File: config.mk
export PLATFORM = asap7
export DESIGN_NAME = matmul_seq_ctrl
export DESIGN_NICKNAME = d
export VERILOG_FILES = /design/src/rtl/matmul_seq_ctrl.sv
export SDC_FILE = /design/constraint.sdc
export NUM_CORES = 1
export LEC_CHECK = 0
export BUFFER_PORTS_ARGS = -buffer_cell BUFx2_ASAP7_75t_R
export CAP_MARGIN = 20
export CORE_MARGIN = 1.5
export CORE_UTILIZATION = 40
export CORNER = TC
export DETAILED_ROUTE_END_ITERATION = 16
export GPL_TIMING_DRIVEN = 0
export MAX_ROUTING_LAYER = M5
export PLACE_DENSITY = 0.62
export SLEW_MARGIN = 40
export SYNTH_ARGS = -nofsm -noshare
export SYNTH_HDL_FRONTEND = slang
export SYNTH_SLANG_ARGS = --single-unit
File: constraint.sdc
# times in ps, capacitances in fF
create_clock -name clk -period 470 [get_ports clk]
set_input_delay 23.5 -clock clk [delete_from_list [all_inputs] [get_ports clk]]
set_output_delay 23.5 -clock clk [all_outputs]
set_load 2 [all_outputs]
File: src/rtl/matmul_seq_ctrl.sv
// matmul_seq_ctrl: systolic array sequencer.
// Loads A/B operand banks, feeds the skewed wavefront, drains, flags done.
module matmul_seq_ctrl #(
  parameter int M          = 3,
  parameter int K          = 3,
  parameter int P          = 3,
  parameter int DATA_WIDTH = 8,
  parameter int A_AW       = $clog2(M*K),
  parameter int B_AW       = $clog2(K*P)
) (
  input  logic                    clk,
  input  logic                    reset,
  input  logic                    start,
  output logic                    busy,
  output logic                    done,
  output logic                    a_rd_en,
  output logic [A_AW-1:0]         a_addr,
  input  logic [DATA_WIDTH-1:0]   a_rdata,
  output logic                    b_rd_en,
  output logic [B_AW-1:0]         b_addr,
  input  logic [DATA_WIDTH-1:0]   b_rdata,
  output logic                    pe_clear,
  output logic [M*DATA_WIDTH-1:0] a_edge,
  output logic [M-1:0]            a_valid,
  output logic [P*DATA_WIDTH-1:0] b_edge,
  output logic [P-1:0]            b_valid
);

  localparam int DW   = DATA_WIDTH;
  localparam int NA   = M * K;
  localparam int NB   = K * P;
  localparam int L    = (NA > NB) ? NA : NB;
  localparam int F    = K + ((M > P) ? M : P) - 1;
  localparam int D    = M + P - 1;
  localparam int CM1  = (L > F) ? L : F;
  localparam int CMAX = (CM1 > D) ? CM1 : D;
  localparam int CW   = $clog2(CMAX + 1);

  typedef enum logic [2:0] {
    S_IDLE,
    S_CLEAR,
    S_LOAD,
    S_FEED,
    S_DRAIN,
    S_DONE
  } state_t;

  state_t          state_q, state_d;
  logic [CW-1:0]   cnt_q, cnt_d;

  logic [DW-1:0]   a_bank_q [NA];
  logic [DW-1:0]   a_nx     [NA];
  logic [DW-1:0]   b_bank_q [NB];
  logic [DW-1:0]   b_nx     [NB];

  logic            a_cap_q, b_cap_q;
  logic [A_AW-1:0] a_idx_q;
  logic [B_AW-1:0] b_idx_q;

  logic [M*DW-1:0] a_edge_q, a_edge_d;
  logic [M-1:0]    a_vld_q, a_vld_d;
  logic [P*DW-1:0] b_edge_q, b_edge_d;
  logic [P-1:0]    b_vld_q, b_vld_d;

  // State and phase counter register
  always_ff @(posedge clk or negedge reset) begin
    if (!reset) begin
      state_q <= S_IDLE;
      cnt_q   <= '0;
    end else begin
      state_q <= state_d;
      cnt_q   <= cnt_d;
    end
  end

  // Next-state and counter sequencing through the run phases
  always_comb begin
    state_d = state_q;
    cnt_d   = '0;
    unique case (state_q)
      S_IDLE:  if (start) state_d = S_CLEAR;
      S_CLEAR: state_d = S_LOAD;
      S_LOAD:
        if (cnt_q == CW'(L)) state_d = S_FEED;
        else cnt_d = cnt_q + CW'(1);
      S_FEED:
        if (cnt_q == CW'(F - 1)) state_d = S_DRAIN;
        else cnt_d = cnt_q + CW'(1);
      S_DRAIN:
        if (cnt_q == CW'(D - 1)) state_d = S_DONE;
        else cnt_d = cnt_q + CW'(1);
      S_DONE:  state_d = S_IDLE;
      default: state_d = S_IDLE;
    endcase
  end

  // Control strobes and memory read requests decoded from state
  always_comb begin
    busy     = (state_q != S_IDLE);
    done     = (state_q == S_DONE);
    pe_clear = (state_q == S_CLEAR);
    a_rd_en  = 1'b0;
    a_addr   = '0;
    b_rd_en  = 1'b0;
    b_addr   = '0;
    if (state_q == S_LOAD) begin
      if (int'(cnt_q) < NA) begin
        a_rd_en = 1'b1;
        a_addr  = A_AW'(cnt_q);
      end
      if (int'(cnt_q) < NB) begin
        b_rd_en = 1'b1;
        b_addr  = B_AW'(cnt_q);
      end
    end
  end

  // Remember which slot the in-flight read word belongs to
  always_ff @(posedge clk or negedge reset) begin
    if (!reset) begin
      a_cap_q <= 1'b0;
      b_cap_q <= 1'b0;
      a_idx_q <= '0;
      b_idx_q <= '0;
    end else begin
      a_cap_q <= a_rd_en;
      b_cap_q <= b_rd_en;
      a_idx_q <= a_addr;
      b_idx_q <= b_addr;
    end
  end

  // Bank contents including the word arriving this cycle
  always_comb begin
    a_nx = a_bank_q;
    b_nx = b_bank_q;
    if (a_cap_q) a_nx[a_idx_q] = a_rdata;
    if (b_cap_q) b_nx[b_idx_q] = b_rdata;
  end

  // Operand banks keep their contents across reset
  always_ff @(posedge clk) begin
    a_bank_q <= a_nx;
    b_bank_q <= b_nx;
  end

  // Skewed wavefront for the step the next cycle will present
  always_comb begin
    int ka;
    int kb;
    ka       = 0;
    kb       = 0;
    a_edge_d = '0;
    a_vld_d  = '0;
    b_edge_d = '0;
    b_vld_d  = '0;
    if (state_d == S_FEED) begin
      for (int i = 0; i < M; i++) begin
        ka = int'(cnt_d) - i;
        if (ka >= 0 && ka < K) begin
          a_vld_d[i]          = 1'b1;
          a_edge_d[i*DW +: DW] = a_nx[A_AW'(i*K + ka)];
        end
      end
      for (int j = 0; j < P; j++) begin
        kb = int'(cnt_d) - j;
        if (kb >= 0 && kb < K) begin
          b_vld_d[j]          = 1'b1;
          b_edge_d[j*DW +: DW] = b_nx[B_AW'(kb*P + j)];
        end
      end
    end
  end

  // Registered edge lanes
  always_ff @(posedge clk or negedge reset) begin
    if (!reset) begin
      a_edge_q <= '0;
      a_vld_q  <= '0;
      b_edge_q <= '0;
      b_vld_q  <= '0;
    end else begin
      a_edge_q <= a_edge_d;
      a_vld_q  <= a_vld_d;
      b_edge_q <= b_edge_d;
      b_vld_q  <= b_vld_d;
    end
  end

  assign a_edge  = a_edge_q;
  assign a_valid = a_vld_q;
  assign b_edge  = b_edge_q;
  assign b_valid = b_vld_q;

endmodule

==> impl_metrics.env, run 1 <==
export IMPL_status="finished, final reports clean"
export IMPL_worstMarginPinSlew_ps=78.8
export IMPL_r2r_start="cnt_q[0]"
export IMPL_hold_class="in -> reg"
export IMPL_fin_util_pct=44.8
export IMPL_grt_max_degree=30
export IMPL_die_area_sq_um=601
export IMPL_setup_viol=0
export IMPL_rsz0062_at_grt="false"
export IMPL_cp_data_required_time_ps=533
export IMPL_fin_crit_ps=428
export IMPL_synth_ff_type="DFFHQNx1"
export IMPL_clockBufferDepth=3
export IMPL_dr_wl_m3_microns=2540
export IMPL_cp_end_kind="flip-flop"
export IMPL_ant_nets=0
export IMPL_seq_area_frac_synth_pct=35.5
export IMPL_cts_buffers=14
export IMPL_yosys_warnings=1
export IMPL_syn_area_per_cell_sq_um=0.129
export IMPL_post_synth_inst_count=1441
export IMPL_wl_m2_microns=2210
export IMPL_nNetsFinal=1625
export IMPL_yosysTopAreaCell="DFFHQNx1"
export IMPL_synth_area_leaders="DFFHQNx1 23%, DFFASRHQNx1 13%, OA21x2 9.7%"
export IMPL_drt_wl_total_microns=5290
export IMPL_hold_violations=0
export IMPL_ios=86
export IMPL_ys_async_sr_fraction_pct=30.4
export IMPL_drive_gt1_share_pct=45.5
export IMPL_yosys_cell_types_count=42
export IMPL_reg2reg_to="b_edge[20]"
export IMPL_final_max_slew_viol_count=0
export IMPL_die_y_microns=24.5
export IMPL_p_per_area_nw_per_um2=19900
export IMPL_antenna_cells=0
export IMPL_drv_cap=0
export IMPL_htreeDepth=1
export IMPL_netlist_top_cells_count="190 x NAND2x1, 176 x OA21x2, 144 x DFFHQNx1, 129 x BUFx2, 97 x OA211x2"
export IMPL_io_buffers=74
export IMPL_cp_start_kind="flip-flop"
export IMPL_min_period_over_period_pct=91.1
export IMPL_grt_pass1_wl_microns=7590
export IMPL_min_from="a_rdata[2]"
export IMPL_grt_pass1_vias=12059
export IMPL_timing_fmax_mhz=2340
export IMPL_worstSkewPairLatency_ps=84
export IMPL_arrival_ps=491
export IMPL_vias_per_cell=8.04
export IMPL_rows=79
export IMPL_drc=0
export IMPL_drt_iter0_markers=485
export IMPL_synth_seq_cells=207
export IMPL_path_class="reg -> reg"
export IMPL_start_util_pct=40.4
export IMPL_ir_worst_vdd_uv=6880
export IMPL_synth_top_cell_area_share_pct=22.7
export IMPL_root_buffer="BUFx8"
export IMPL_clock_skew_ps=8.72
export IMPL_dp_hpwl_microns=4140
export IMPL_power_total_mw=4.09
export IMPL_clkSlewWorstSetupHoldPaths_ps=18
export IMPL_avgRoutedWirePerCell_microns=2.98
export IMPL_yosysMostFrequentCell="NAND2x1"
export IMPL_maxSlewHeadroom_pct=75.4
export IMPL_area_growth_pct=10.8
export IMPL_grt_usage_pct=13.1
export IMPL_tritoncts="built"
export IMPL_fin_tns_setup_ps=0
export IMPL_routed_top_layer="M5"
export IMPL_critPathLaunch="cnt_q[0]"
export IMPL_gp_congestion=0.692
export IMPL_r2r_slack_ps=42
export IMPL_fp_coreArea_sq_um=458
export IMPL_cts_num_sinks=207
export IMPL_wl_m4_microns=456
export IMPL_dr_pass1_iters=4
export IMPL_die_w_microns=24.5
export IMPL_overflow=0
export IMPL_critical_path_max_fanout=10
export IMPL_num_vias=14242
export IMPL_ff2ff_path_depth=9
export IMPL_cts_resized=0
export IMPL_syn_cell_area_sq_um=185
export IMPL_leakage_nw=171
export IMPL_endpoint="b_edge[20]"
## report_power, final
part           switching [mW]  internal, mW
clock                   0.209         0.211
sequential              0.146         0.911
combinational            1.34          1.27
## how the worst min path moves through the flow
stage               cells after the start      endpoint
CTS                                     5     a_edge[0]
detailed placement                      1     a_edge[0]
floorplan                               0     a_edge[0]
global route                            4   a_bank_q[2]
finish                                  4   a_bank_q[2]
global placement                        1  a_bank_q[23]
## per-stage QoR
step / hold WS, ps / worst slack [ps] / instance area, sq um / instances
final: 6.28 / 41.8 / 205 / 1772
after global routing: 3.18 / 31.3 / 205 / 1772
after global placement: 50.9 / 52.1 / 198 / 1735
after detailed placement: 21.8 / 49.6 / 199 / 1737
after CTS: 0.0621 / 44.1 / 205 / 1771
after floorplan: 2.34 / 101 / 188 / 1503
## layer usage
metal  global-route usage, %  vias up
M3                      20.3      912
M4                      1.76       87
M1                         -     5275
M6                         -        0
M5                      1.35        0
M7                         -        -
M2                      25.3     7968
## cells by family after synthesis
| kind of cell | after synthesis | share of synthesized area [%] |
|---|---|---|
| other cells | 1 | 0.0236 |
| buf+inv | 247 | 8.89 |
| flops | 207 | 35.5 |
| xor+xnor | 4 | 0.346 |
| simple gates | 570 | 28.0 |
| compound gates | 412 | 27.2 |
## state kept, by name, summed over array words and instances (netlist names)
name / cells
cnt_q: 4
b_valid: 3
b_bank_q: 72
b_cap_q: 1
b_edge: 24
state_q: 3
b_idx_q: 4
a_edge: 24
a_bank_q: 72
## repair_timing
item | 4_1_cts | 5_1_grt
setup buffers | 0 | 0
hold buffers | 10 | 1
endpoints found under the setup margin | 0 | 0
endpoints found under the hold margin | 69 | 1
## cell usage in the layout, fill, tap and decap left out, types with 33 or more instances in the layout
cell         count
OR3x1           51
DFFASRHQNx1     63
DFFHQNx1       144
OA211x2         97
AND3x1          33
AND2x2          75
OA21x2         176
AOI22x1         41
NOR2x1          61
OR2x2           76
TIEHIx1         63
INVx1           89
BUFx2          214
NAND2x1        190
## final cells by class
cell class / instances / area, sq um
plain buffers: 155 / 12.4
flip-flops and latches: 207 / 65.9
inverters: 92 / 4.07
clock buffers: 16 / 4.45
tie cells: 63 / 2.76
repair buffers: 87 / 6.85
multi-input cells: 986 / 103
fillers: 2301 / 253
clock inverters: 8 / 1.46
well taps: 158 / 4.61
## critical path: stages, from the launching register on
cell         delay [ps]
DFFASRHQNx1          59
BUFx6f               25
NAND2x2              10
OR4x1                51
AOI22x1              36
AO211x2              57
BUFx2                53
AO211x2              45
AO221x1              29
AND4x1               32
No activity file was read; power rests on OpenSTA's default activity.
==> inputs of run 2 (changes only) <==
--- a/config.mk
+++ b/config.mk
@@ -10,6 +10,7 @@
 export CORE_MARGIN = 1.5
 export CORE_UTILIZATION = 40
 export CORNER = TC
+export CTS_BUF_LIST = BUFx4_ASAP7_75t_R
 export DETAILED_ROUTE_END_ITERATION = 16
 export GPL_TIMING_DRIVEN = 0
 export MAX_ROUTING_LAYER = M5
==> impl_metrics.env, run 2 (synthesis gave the netlist of run 1 again) <==
export IMPL_status="finished, final reports clean"
export IMPL_grt_pass1_vias=12275
export IMPL_cp_common_cell="BUFx2"
export IMPL_leakage_nw=170
export IMPL_vias_per_cell=7.91
export IMPL_dpl_cell_count=1737
export IMPL_ios=86
export IMPL_drive_gt1_share_pct=47.0
export IMPL_fp_coreArea_sq_um=458
export IMPL_nNetsFinal=1658
export IMPL_worstSkewPairLatency_ps=96
export IMPL_min_period_over_period_pct=93.3
export IMPL_io_buffers=74
export IMPL_critical_path_max_fanout=10
export IMPL_grt_max_degree=30
export IMPL_fin_tns_setup_ps=0
export IMPL_antenna_cells=0
export IMPL_reg_top3="a_bank_q (72), b_bank_q (72)"
export IMPL_arrival_ps=415
export IMPL_hold_buffers=20
export IMPL_drt_iter0_markers=394
export IMPL_drv_cap=0
export IMPL_root_buffer="BUFx4"
export IMPL_rsz0062_at_grt="false"
export IMPL_fin_hold_ws_ps=4.80
export IMPL_clock_skew_ps=5.75
export IMPL_start_util_pct=40.4
export IMPL_num_vias=14418
export IMPL_avgRoutedWirePerCell_microns=2.94
export IMPL_hold_violations=0
export IMPL_cts_num_sinks=207
export IMPL_cp_data_required_time_ps=447
export IMPL_power_total_mw=4.08
export IMPL_drc=0
export IMPL_die_y_microns=24.5
export IMPL_slowest_stage="DFFASRHQNx1"
export IMPL_die_area_sq_um=601
export IMPL_drt_wl_total_microns=5350
export IMPL_layout_cells_non_filler=1823
export IMPL_worstPathCellList="BUFx6f, BUFx2, BUFx2, BUFx2, AND3x1, AND3x1, BUFx2, BUFx2"
export IMPL_timing_fmax_mhz=2280
export IMPL_htreeDepth=2
export IMPL_maxSlewHeadroom_pct=74.3
export IMPL_final_max_slew_viol_count=0
export IMPL_die_w_microns=24.5
export IMPL_cp_start_kind="flip-flop"
export IMPL_overflow=0
export IMPL_cp_top_family="buffers and inverters"
export IMPL_grt_usage_pct=13.3
export IMPL_rows=79
export IMPL_dr_pass1_iters=4
export IMPL_path_class="reg -> out"
export IMPL_cp_end_kind="primary output"
export IMPL_ir_worst_vdd_uv=5950
export IMPL_clkSlewWorstSetupHoldPaths_ps=19
export IMPL_fin_crit_ps=439
export IMPL_slowest_delay_ps=60
export IMPL_gp_congestion=0.692
export IMPL_tritoncts="built"
export IMPL_ant_nets=0
export IMPL_p_per_area_nw_per_um2=19800
export IMPL_area_growth_pct=11.4
export IMPL_cts_resized=0
export IMPL_cts_buffers=38
export IMPL_hold_class="in -> reg"
export IMPL_worst_path_buf_inv=6
export IMPL_cts_setup_buffers=0
export IMPL_dp_hpwl_microns=4140
export IMPL_final_common_cell="BUFx2"
export IMPL_clockBufferDepth=3
export IMPL_layout_common_cells="222 x BUFx2, 190 x NAND2x1, 176 x OA21x2"
export IMPL_setup_viol=0
export IMPL_worstMarginPinSlew_ps=82.2
export IMPL_grt_pass1_wl_microns=7670
run 2: worst reg2reg max path, delay by kind of cell, from the launching register on:
kind                   cells  stage delay (ps)
AO/OA/AOI/OAI              4              171
buffers and inverters      2               85
AND/OR/NAND/NOR            3               94
flip-flops                 1               60
run 2: final timing paths:
check                             start            to  slack [ps]  depth (start not counted)
hold reg to reg            a_bank_q[23]  a_bank_q[23]          52                          1
setup / recovery               cnt_q[0]     b_addr[3]          31                          8
min in group asynchronous         reset    a_edge[13]          17                          7
setup reg to reg               cnt_q[0]    b_edge[20]          41                          9
max in group asynchronous         reset    b_edge[11]         390                          8
hold / removal               a_rdata[3]   a_bank_q[3]           5                          4
run 2: cell type report:
type | instances | area [sq um]
flip-flops and latches | 207 | 65.9
clock inverters | 10 | 0.554
well taps | 158 | 4.61
plain buffers | 155 | 12.4
fillers | 2355 | 252
tie cells | 63 | 2.76
repair buffers | 96 | 7.51
clock buffers | 56 | 5.72
multi-input cells | 986 | 103
inverters | 92 | 4.07
run 2: stage by stage:
stage	cell area (sq um)	setup slack, ps	util [%]
after global placement	198	52.1	43.2
after CTS	206	31.5	45.0
after global routing	206	16.1	45.0
final	206	31.4	45.0
after detailed placement	199	49.6	43.3
after floorplan	188	101	-
run 2: report_power, final:
group,internal [mW],switching [mW]
Combinational,1.27,1.34
Clock,0.215,0.198
Sequential,0.910,0.146
run 2: layer usage:
metal  global-route usage [%]  wire [microns]
M2                       25.1            2140
M3                       20.5            2550
M4                       2.33             544
M5                       1.90             114
M6                          -               0
M7                          -               0
